==> src/rtl/frame_capture_ctrl.sv <==
// frame_capture_ctrl: DVP capture sequencer in the dvp_pclk domain.
// Arms the capture stage, counts bytes per line and lines per frame, and
// reports good frames (frame_done) or failures (sticky frame_err/err_code).
// Optional arm timeout: define FRAME_CAPTURE_CTRL_TIMEOUT_EN to build it.
module frame_capture_ctrl #(
    parameter int unsigned LINE_BYTES     = 1280,
    parameter int unsigned FRAME_LINES    = 480,
    parameter int unsigned TIMEOUT_CYCLES = 12500000
) (
    input  logic        dvp_pclk,
    input  logic        rst_n,
    input  logic        ip_enable,
    input  logic        start,
    input  logic        continuous,
    input  logic        img_start,
    input  logic        fifo_write,
    input  logic        fifo_full,
    output logic        capture_enable,
    output logic        busy,
    output logic        frame_done,
    output logic        frame_err,
    output logic [1:0]  err_code,
    output logic [10:0] line_cnt,
    output logic [11:0] byte_cnt
);

    typedef enum logic [1:0] {
        S_IDLE,
        S_ARM,
        S_ACTIVE,
        S_DONE
    } state_t;

    localparam logic [1:0]  ERR_NONE  = 2'b00;
    localparam logic [1:0]  ERR_OVF   = 2'b01;
    localparam logic [1:0]  ERR_LINE  = 2'b10;
    localparam logic [1:0]  ERR_TMO   = 2'b11;
    localparam logic [11:0] LINE_LEN  = 12'(LINE_BYTES);
    localparam logic [10:0] LAST_LINE = 11'(FRAME_LINES);

    state_t      state;
    state_t      state_nx;
    logic        err_nx;
    logic [1:0]  code_nx;
    logic [10:0] line_nx;
    logic [11:0] byte_nx;
    logic [10:0] line_inc;
    logic        fifo_write_d;
    logic        line_end;
    logic        overflow;
    logic        tmo_hit;

    assign line_inc = line_cnt + 11'd1;
    assign line_end = fifo_write_d && !fifo_write;
    assign overflow = fifo_write && fifo_full;

`ifdef FRAME_CAPTURE_CTRL_TIMEOUT_EN
    localparam logic [23:0] TMO_LAST = 24'(TIMEOUT_CYCLES - 1);

    logic [23:0] tmo_cnt;

    assign tmo_hit = (tmo_cnt == TMO_LAST);

    // Arm timeout counter: cleared when ARM is entered, counts while in ARM.
    always_ff @(posedge dvp_pclk or negedge rst_n) begin
        if (!rst_n) begin
            tmo_cnt <= '0;
        end else if (state_nx == S_ARM && state != S_ARM) begin
            tmo_cnt <= '0;
        end else if (state == S_ARM) begin
            tmo_cnt <= tmo_cnt + 24'd1;
        end
    end
`else
    assign tmo_hit = 1'b0;
`endif

    // Timeout must be non-zero and fit the 24-bit arm counter.
    a_timeout_range : assert property (@(posedge dvp_pclk) disable iff (!rst_n)
        (TIMEOUT_CYCLES >= 32'd1) && (TIMEOUT_CYCLES <= 32'd16777216));

    // Next-state, error and counter logic; priority is ip_enable low,
    // then overflow, then line-end check, then frame completion.
    always_comb begin
        state_nx = state;
        err_nx   = frame_err;
        code_nx  = err_code;
        line_nx  = line_cnt;
        byte_nx  = byte_cnt;
        unique case (state)
            S_IDLE: begin
                if (ip_enable && start) begin
                    state_nx = S_ARM;
                    err_nx   = 1'b0;
                    code_nx  = ERR_NONE;
                    line_nx  = '0;
                    byte_nx  = '0;
                end
            end
            S_ARM: begin
                if (!ip_enable) begin
                    state_nx = S_IDLE;
                end else if (overflow) begin
                    state_nx = S_IDLE;
                    err_nx   = 1'b1;
                    code_nx  = ERR_OVF;
                end else if (img_start) begin
                    state_nx = S_ACTIVE;
                    line_nx  = '0;
                    byte_nx  = '0;
                end else if (tmo_hit) begin
                    state_nx = S_IDLE;
                    err_nx   = 1'b1;
                    code_nx  = ERR_TMO;
                end
            end
            S_ACTIVE: begin
                if (!ip_enable) begin
                    state_nx = S_IDLE;
                end else if (overflow) begin
                    state_nx = S_IDLE;
                    err_nx   = 1'b1;
                    code_nx  = ERR_OVF;
                end else if (line_end) begin
                    if (byte_cnt != LINE_LEN) begin
                        state_nx = S_IDLE;
                        err_nx   = 1'b1;
                        code_nx  = ERR_LINE;
                    end else begin
                        line_nx = line_inc;
                        byte_nx = '0;
                        if (line_inc == LAST_LINE) begin
                            state_nx = S_DONE;
                        end
                    end
                end else if (fifo_write && byte_cnt != '1) begin
                    byte_nx = byte_cnt + 12'd1;
                end
            end
            S_DONE: begin
                if (continuous && ip_enable) begin
                    state_nx = S_ARM;
                end else begin
                    state_nx = S_IDLE;
                end
            end
            default: state_nx = S_IDLE;
        endcase
    end

    // State register and registered outputs, all derived from the next state.
    always_ff @(posedge dvp_pclk or negedge rst_n) begin
        if (!rst_n) begin
            state          <= S_IDLE;
            capture_enable <= 1'b0;
            busy           <= 1'b0;
            frame_done     <= 1'b0;
            frame_err      <= 1'b0;
            err_code       <= ERR_NONE;
            line_cnt       <= '0;
            byte_cnt       <= '0;
            fifo_write_d   <= 1'b0;
        end else begin
            state          <= state_nx;
            capture_enable <= (state_nx == S_ARM) || (state_nx == S_ACTIVE);
            busy           <= (state_nx != S_IDLE);
            frame_done     <= (state_nx == S_DONE);
            frame_err      <= err_nx;
            err_code       <= code_nx;
            line_cnt       <= line_nx;
            byte_cnt       <= byte_nx;
            fifo_write_d   <= fifo_write;
        end
    end

endmodule
==> config.mk <==
export PLATFORM = asap7
export DESIGN_NAME = frame_capture_ctrl
export DESIGN_NICKNAME = d
export VERILOG_FILES = /design/src/rtl/frame_capture_ctrl.sv
export SDC_FILE = /design/constraint.sdc
export NUM_CORES = 1
export LEC_CHECK = 0
export BUFFER_PORTS_ARGS = -buffer_cell BUFx2_ASAP7_75t_R
export CAP_MARGIN = 20
export CELL_PAD_IN_SITES_DETAIL_PLACEMENT = 2
export CELL_PAD_IN_SITES_GLOBAL_PLACEMENT = 2
export CORE_MARGIN = 2
export CORE_UTILIZATION = 38
export CORNER = TC
export CTS_BUF_LIST = BUFx8_ASAP7_75t_R BUFx16f_ASAP7_75t_R
export DETAILED_ROUTE_END_ITERATION = 10
export GPL_TIMING_DRIVEN = 0
export PLACE_DENSITY = 0.87
export SYNTH_ARGS = -nofsm -noshare
export SYNTH_HDL_FRONTEND = slang
export SYNTH_SLANG_ARGS = --single-unit
==> constraint.sdc <==
# times in ps, capacitances in fF
create_clock -name dvp_pclk -period 400 [get_ports dvp_pclk]
set_clock_uncertainty 10 [all_clocks]
set_input_delay 20 -clock dvp_pclk [delete_from_list [all_inputs] [get_ports dvp_pclk]]
set_output_delay 20 -clock dvp_pclk [all_outputs]
set_load 3 [all_outputs]
==> reports/results.tsv, run 1 <==
stage	metric	value	unit
run_status	status	completed	
setup_path	crit-path cells	OR4x1 > BUFx3 > OA31x2 > AND3x1 > BUFx6f > AND5x1 > AO21x2	
setup_path	slowest cell on the critical path	DFFASRHQNx1	
clock_tree	clock tree sinks	32	
placed_design	placed cell area	37.7	um^2
drt	Iteration-0 DRC Markers	96	
placed_design	worst slack, placed	82.6	ps
cells_and_area	most frequent cells in the layout	BUFx2 (43), INVx1 (36), DFFASRHQNx1 (32), TIEHIx1 (32), AO21x1 (18)	
cells_and_area	Final Cell Area	39.0	um^2
clock_tree	CTS tree	done	
placed_design	port buffer count	35	
cells_and_area	share of cells above drive strength 1	31.4	%
clock_tree	cts bufs inserted	5	
cells_and_area	final core utilization	48.3	%
die	Die W	13.2	um
timing	TNS Setup	0	ps
setup_path	worst r2r path cells	7	
timing	period utilization	81.1	%
clock_tree	clock root buffer	BUFx8	
drt	wire per inst	2.19	um
cells_and_area	Area growth, synth to finish	22.6	%
clock_tree	H-tree Lvls	2	
setup_path	R2R Setup Slk	75	ps
timing	RSZ-0062 raised after global routing	false	
timing	final hold viol count	0	
setup_path	Worst setup SP type	flop	
job	# Max-Cap Violations	0	
drt	drt pass-1 iters	3	
timing	Slew HR	54.7	%
setup_path	CP peak stage delay	81	ps
global_route	first-pass GRT wire length	1320	um
setup_path	Crit Path Max Fanout	10	
die	Die ar.	173	um^2
cells_and_area	Final nets	316	
pwr	Worst VDD drop	2.45	mV
synthesis	mean area per synthesized cell	0.137	um^2
timing	fin crit period	325	ps
global_route	grt ovf	0	
die	area of the core	80.8	um^2
die	die height	13.2	um
drt	DRC violations left	0	
setup_path	worst setup path start	byte_cnt[1]	
setup_path	CP Data Required Time	421	ps
timing	fmax	3080	MHz
clock_tree	CTS Buffer Depth	2	
drt	post-route ant nets	0	
synthesis	largest area contributor in the netlist	DFFASRHQNx1	
setup_path	crit end category	flop	
synthesis	Distinct cells, synth	36	
pwr	Pwr Density	8170	nW/um^2
synthesis	top cells by area, synth	DFFASRHQNx1 (38%), AO21x1 (4.9%), AND3x1 (4.7%)	
global_route	largest net degree at the start of global routing	33	
synthesis	#FFs+latches synth	32	
timing	fin worst setup slack	75.4	ps
synthesis	Mapped Area	31.9	um^2
synthesis	yosys warns	1	
timing	Final Setup Violations	0	
die	Std-Cell Rows	33	
setup_path	critical path arrival	345	ps
clock_tree	Worst-path clk slew	15	ps
setup_path	Crit Reg-Reg Endpoint	byte_cnt[11]	
placed_design	GP Congestion	0.550	
drt	via count	2520	
drt	vias per cell	6.72	
die	Top Ports	37	
global_route	number of global-route vias before repair	2540	
synthesis	Post-Synthesis Cells	232	
pwr	Static Leak	0.0293	uW
synthesis	area share of the largest cell type after synthesis	38.1	%
cells_and_area	antenna diode count	0	
setup_path	Crit Reg-Reg Startpoint	byte_cnt[1]	
timing	hold slack	3.24	ps
timing	Worst-Margin Slew	145	ps
clock_tree	worst skew pair latency	48	ps
clock_tree	CTS Hold Bufs	3	
setup_path	critical path class	reg -> reg	
synthesis	post-synthesis sequential area ratio	38.1	%
global_route	total track usage	5.75	%
placed_design	HPWL after detailed placement	619	um
clock_tree	post-cts sizing count	0	
drt	WL final	821	um
clock_tree	post-CTS setup buffers	0	
cells_and_area	most common cell after layout, fill and taps aside	BUFx2	
timing	Slew Limit Fails	0	
min_path	Worst Hold Class	in -> async	
die	Initial Utilization	39.4	%
cells_and_area	filler instances	565	
setup_path	cell family with most CP delay	simple AND/OR/NAND/NOR gates	
setup_path	CP Buf/Inv Count	2	
## cells by family (layout without fill, tap and decap cells)
family,Yosys count,in the layout,synth area share (%)
AND/OR/NAND/NOR,88,88,27.7
AO/OA/AOI/OAI,64,64,25.6
buffers and inverters,46,92,7.92
flip-flops,32,32,38.1
other,1,32,0.137
XOR/XNOR,1,1,0.503
## registers in the layout, indices dropped and copies added (netlist names)
name and flops:
busy 1, byte_cnt 12, capture_enable 1, err_code 2, fifo_write_d 1, frame_done 1, frame_err 1, line_cnt 11
state 2
## synth_stat cells, drive strengths merged
library cell	number
AO31	2
NOR3	1
AND4	13
NAND2	7
OA21	7
NOR2	14
BUF	10
OA22	3
OA211	3
AND2	9
AOI22	1
OR2	6
DFFASRHQN	32
AOI21	10
OA31	6
INV	36
OAI22	1
AND5	7
OR3	7
OR5	3
AOI211	4
XNOR2	1
TIEHI	1
AO221	4
AO32	1
AND3	17
OR4	2
AO21	19
OAI21	3
NAND3	2
## power by group
group / internal [uW] / switching (uW)
clock network: 51.7 / 34.6
registers: 77.9 / 8.35
logic: 59.3 / 87.0
total: 189 / 130
## stage by stage
stage | std cells | total power (uW)
2_1_floorplan | 263 | 204
3_3_place_gp | 364 | 232
3_5_place_dp | 364 | 234
4_1_cts | 375 | 321
5_1_grt | 375 | 333
6_report | 375 | 319
## cell type report
class	count	area (um^2)	area share, %
plain buffers	10	0.919	2.35
clock inverters	2	0.0875	0.224
well taps	66	1.92	4.93
flip-flops and latches	32	12.1	31.1
tie cells	32	1.40	3.58
clock buffers	6	1.05	2.69
multi-input cells	153	17.2	44.0
inverters	36	1.60	4.11
repair buffers	38	2.77	7.09
## routing by layer
layer  wire [um]  up-vias  part of all wire [%]  track usage [%]
M5            20        0                   2.4             1.61
M4            58       24                   7.1             1.73
M6             0        0                     0                0
M1             -      949                     -                -
M7             0        -                     0                0
M3           412      107                    50             11.9
M2           329     1440                    40             12.6
## worst max-delay path by stage
stage                         endpoint  cells after the start
after floorplan            line_cnt[4]                      6
after global placement    byte_cnt[11]                      7
after detailed placement  byte_cnt[11]                      7
after CTS                 byte_cnt[11]                      7
after global routing      byte_cnt[11]                      7
final                     byte_cnt[11]                      7
Note: power is estimated with default switching activity, not from simulation.
==> inputs of run 2 (changes only) <==
- clock period: 400 -> 320 ps (I/O delays scaled with it)
==> run 2 against run 1 <==
Against the previous run:
- the flow now finishes with violations (negative hold slack)
- maximum frequency rose by 2.8%
- clock power rose by 25%
- combinational power rose by 29%
- global-route usage barely moved
- sequential share of layout area fell by 0.39 points
==> reports/results.tsv, run 2 (synthesized netlist as in run 1, its figures left out) <==
stage	metric	value	unit
run_status	status	finished with violations	
run_status	failing checks	negative hold slack	
die	die height	13.2	um
die	Std-Cell Rows	33	
placed_design	HPWL after detailed placement	619	um
setup_path	CP Buf/Inv Count	1	
drt	vias per cell	6.71	
clock_tree	clock tree sinks	32	
die	area of the core	80.8	um^2
cells_and_area	antenna diode count	0	
clock_tree	CTS Buffer Depth	2	
timing	RSZ-0062 raised after global routing	true	
drt	wire per inst	2.21	um
timing	Slew Limit Fails	0	
setup_path	crit-path cells	AND4x1 > AND5x2 > AO31x2 > BUFx6f > AND5x2 > OA22x2	
drt	drt pass-1 iters	3	
placed_design	GP Congestion	0.550	
timing	hold slack	-3.61	ps
drt	Iteration-0 DRC Markers	78	
global_route	first-pass GRT wire length	1330	um
drt	post-route ant nets	0	
clock_tree	clock root buffer	BUFx8	
pwr	Pwr Density	10200	nW/um^2
cells_and_area	Reg with most FFs	byte_cnt	
setup_path	Crit path top cell by count	AND5x2	
cells_and_area	Final Cell Area	39.5	um^2
setup_path	CP peak stage delay	76	ps
setup_path	Critical Path Stages	6	
setup_path	CP Data Required Time	342	ps
global_route	number of global-route vias before repair	2546	
drt	WL final	839	um
cells_and_area	Non-Filler Instances	380	
drt	via count	2551	
global_route	total track usage	5.78	%
timing	fin crit period	316	ps
timing	period utilization	98.7	%
clock_tree	H-tree Lvls	2	
setup_path	slowest cell on the critical path	DFFASRHQNx1	
global_route	grt ovf	0	
timing	fmax	3170	MHz
cells_and_area	Area growth, synth to finish	24.1	%
setup_path	crit end category	flop	
placed_design	port buffer count	35	
clock_tree	worst skew pair latency	48	ps
setup_path	cell family with most CP delay	simple AND/OR/NAND/NOR gates	
cells_and_area	max reg flops	12	
clock_tree	Worst-path clk slew	16	ps
setup_path	worst r2r path cells	6	
drt	DRC violations left	0	
cells_and_area	Final nets	321	
global_route	largest net degree at the start of global routing	33	
setup_path	critical path arrival	338	ps
placed_design	placed cell area	37.7	um^2
timing	Worst-Margin Slew	147	ps
min_path	Worst Hold Class	in -> async	
clock_tree	cts bufs inserted	5	
cells_and_area	share of cells above drive strength 1	32.8	%
clock_tree	CTS tree	done	
job	# Max-Cap Violations	0	
setup_path	critical path class	reg -> reg	
timing	final hold viol count	6	
pwr	Worst VDD drop	3.08	mV
die	Top Ports	37	
cells_and_area	most frequent cells in the layout	BUFx2 (43), INVx1 (36), DFFASRHQNx1 (32), TIEHIx1 (32), AO21x1 (18)	
pwr	Static Leak	0.0303	uW
cells_and_area	most common cell after layout, fill and taps aside	BUFx2	
cells_and_area	final core utilization	48.9	%
die	Die ar.	173	um^2
setup_path	Worst setup SP type	flop	
die	Initial Utilization	39.4	%
cells_and_area	Largest regs	byte_cnt x12, line_cnt x11	
timing	Final Setup Violations	0	
die	Die W	13.2	um
placed_design	Placed Instances	364	
timing	Slew HR	54.1	%
setup_path	Crit Path Max Fanout	10	
==> run 2: changes by cell type in the layout (fill, tap and decap cells not counted) <==
| cell | delta |
|---|---|
| NAND2x2 | +1 |
| BUFx3 | +5 |
| NAND2x1 | -1 |
==> run 2: per-stage QoR <==
stage	total power, uW	hold WS (ps)	setup slack, ps	setup TNS (ps)
5_1_grt	420	0.730	-2.40	-5.43
3_5_place_dp	293	22.4	2.59	0
4_1_cts	402	0.866	2.74	0
3_3_place_gp	290	21.8	5.26	0
6_report	404	-3.61	4.25	0
2_1_floorplan	255	-15.2	21.0	0
==> run 2: metal layers <==
metal	routed length (um)	part of all wire, %	global-route usage, %
M2	335	40	12.6
M3	427	51	12.0
M4	55	6.6	1.73
M5	21	2.5	1.61
M6	0	0	0
M7	0	0	0
==> run 2: worst paths after layout <==
| check | from | to | slack [ps] |
|---|---|---|---|
| worst min-delay path | rst_n | line_cnt[8] | -4 |
| min in group dvp_pclk | fifo_full | err_code[1] | 6 |
| worst min register to register | err_code[0] | err_code[0] | 48 |
| worst max register to register | byte_cnt[0] | line_cnt[4] | 4 |
| max in group asynchronous | rst_n | byte_cnt[5] | 272 |
| worst max-delay path | byte_cnt[0] | line_cnt[4] | 4 |
==> run 2: what timing repair did <==
| item | 4_1_cts | 5_1_grt |
|---|---|---|
| hold endpoints to repair | 33 | 0 |
| resized for setup | 0 | 1 |
| setup buffers | 1 | 4 |
| pin swaps | 0 | 1 |
| endpoints found under the setup margin | 1 | 9 |
| hold buffers | 3 | 0 |
==> run 2: where the power goes <==
part | total, uW | switching [uW] | internal [uW] | leakage [uW]
clock network | 108 | 43.9 | 64.6 | 0.00148
logic | 189 | 111 | 77.6 | 0.0241
registers | 107 | 9.37 | 97.4 | 0.00475
total | 404 | 165 | 240 | 0.0303
==> run 2: area by class of cell <==
type,count,area (um^2)
Buffer,10,0.919
Clock buffer,6,1.05
Clock inverter,2,0.0875
Fill cell,566,41.3
Inverter,36,1.60
Multi-Input combinational cell,153,17.2
Sequential cell,32,12.1
Tap cell,66,1.92
Tie cell,32,1.40
Timing Repair Buffer,43,3.21
==> inputs of run 3 (changes only) <==
- CORE_UTILIZATION: 38 -> 41
- PLACE_DENSITY: 0.87 -> 0.93
- clock period: 320 -> 410 ps (I/O delays scaled with it)
==> run 3 against run 2 <==
Against the previous run:
- the flow now finishes without violations
- critical path type unchanged
- register-to-register slack better by 79 ps
- first-iteration DRC count is 26% higher
- highest routed layer unchanged
- clock power is 30% lower
- worst hold slack better by 3.9 ps
==> reports/results.tsv, run 3 (synthesized netlist as in run 1, its figures left out) <==
stage	metric	value	unit
run_status	status	completed	
die	Std-Cell Rows	32	
cells_and_area	final core utilization	51.4	%
timing	fin crit period	327	ps
clock_tree	H-tree Lvls	2	
clock_tree	CTS Hold Bufs	3	
die	area of the core	75.6	um^2
drt	drt pass-1 iters	2	
cells_and_area	Area growth, synth to finish	21.9	%
drt	wire per inst	2.29	um
timing	Final Setup Violations	0	
die	die height	12.8	um
timing	Slew HR	53.2	%
min_path	Worst Hold Class	in -> async	
timing	hold slack	0.244	ps
die	Die W	12.8	um
setup_path	CP Data Required Time	431	ps
placed_design	worst slack, placed	90.2	ps
placed_design	GP Congestion	0.563	
setup_path	critical path arrival	348	ps
timing	fin worst setup slack	83.4	ps
clock_tree	post-CTS setup buffers	0	
global_route	first-pass GRT wire length	1360	um
global_route	grt ovf	0	
cells_and_area	most common cell after layout, fill and taps aside	BUFx2	
setup_path	Crit Path Max Fanout	10	
global_route	total track usage	6.39	%
cells_and_area	Reg with most FFs	byte_cnt	
timing	TNS Setup	0	ps
drt	WL final	852	um
cells_and_area	Final nets	316	
die	Die ar.	164	um^2
clock_tree	worst skew pair latency	47	ps
die	Initial Utilization	42.1	%
drt	via count	2560	
clock_tree	CTS tree	done	
die	Top Ports	37	
timing	RSZ-0062 raised after global routing	false	
setup_path	critical path class	reg -> reg	
clock_tree	Worst-path clk slew	15	ps
timing	fmax	3060	MHz
pwr	Pwr Density	7820	nW/um^2
clock_tree	post-cts sizing count	0	
timing	final hold viol count	0	
drt	M3 WL	440	um
pwr	Static Leak	0.0291	uW
cells_and_area	Largest regs	byte_cnt x12, line_cnt x11	
cells_and_area	max reg flops	12	
cells_and_area	most frequent cells in the layout	BUFx2 (43), INVx1 (35), DFFASRHQNx1 (32), TIEHIx1 (32), AO21x1 (18)	
cells_and_area	filler instances	520	
drt	Iteration-0 DRC Markers	98	
clock_tree	clock tree sinks	32	
placed_design	port buffer count	35	
clock_tree	cts bufs inserted	5	
cells_and_area	share of cells above drive strength 1	31.5	%
drt	vias per cell	6.88	
setup_path	slowest cell on the critical path	DFFASRHQNx1	
job	# Max-Cap Violations	0	
global_route	number of global-route vias before repair	2482	
drt	DRC violations left	0	
setup_path	crit end category	flop	
clock_tree	CTS Buffer Depth	2	
clock_tree	clock root buffer	BUFx8	
timing	period utilization	79.7	%
setup_path	crit-path cells	OR4x1 > BUFx3 > OA31x2 > AND3x1 > BUFx6f > AND5x1 > AO21x2	
global_route	largest net degree at the start of global routing	33	
drt	M4 wire len	60	um
drt	Routed M2 length	326	um
setup_path	Worst setup SP type	flop	
pwr	Worst VDD drop	2.30	mV
timing	Worst-Margin Slew	150	ps
timing	Slew Limit Fails	0	
setup_path	CP peak stage delay	80	ps
drt	post-route ant nets	0	
placed_design	HPWL after detailed placement	631	um
cells_and_area	antenna diode count	0	
[run 3: cell types whose count changed in the layout (fill, tap and decap cells not counted)]
cell / delta
INVx1: -1
INVx2: +1
BUFx8: -1
NAND2x2: -1
NAND2x1: +1
BUFx3: -5
[run 3: per-stage QoR]
stage          power (uW)  cell area [um^2]  instances
2_1_floorplan         199              33.2        263
5_1_grt               317              38.8        372
3_3_place_gp          226              37.6        362
3_5_place_dp          228              37.6        362
6_report              304              38.8        372
4_1_cts               305              38.8        372
[run 3: layout make-up]
class,instances,area [um^2],area share [%]
well taps,64,1.87,4.81
inverters,36,1.60,4.13
repair buffers,38,2.77,7.13
clock buffers,5,0.875,2.25
clock inverters,2,0.102,0.263
plain buffers,10,0.919,2.37
multi-input cells,153,17.2,44.2
flip-flops and latches,32,12.1,31.2
tie cells,32,1.40,3.60
[run 3: report_power, final]
group	total, uW	switching [uW]	internal [uW]
clock	76.0	33.5	42.5
combinational	143	85.5	57.8
sequential	84.5	8.41	76.0
total	304	127	176
[run 3: critical path: cells and delay by family, from the launching register on]
| kind | cells | cell delay [ps] |
|---|---|---|
| DFF | 1 | 80 |
| and+or+nand+nor | 3 | 103 |
| AOI/OAI and AO/OA | 2 | 65 |
| buffers and inverters | 2 | 47 |
[run 3: worst paths after layout]
path	startpoint	endpoint	slack [ps]	depth (start not counted)
worst min register to register	err_code[0]	err_code[0]	48	1
min in group dvp_pclk	fifo_full	err_code[1]	11	4
worst max register to register	byte_cnt[1]	byte_cnt[11]	83	7
worst max-delay path	byte_cnt[1]	byte_cnt[11]	83	7
max in group asynchronous	rst_n	byte_cnt[6]	353	2
worst min-delay path	rst_n	line_cnt[8]	0.2	2
[run 3: metal layers]
metal	GRT usage, %	up-vias	share of wire [%]
M1	-	948	-
M2	13.8	1476	38
M3	13.5	115	52
M4	1.86	21	7.0
M5	1.63	0	2.8
M6	0	0	0
M7	0	-	0
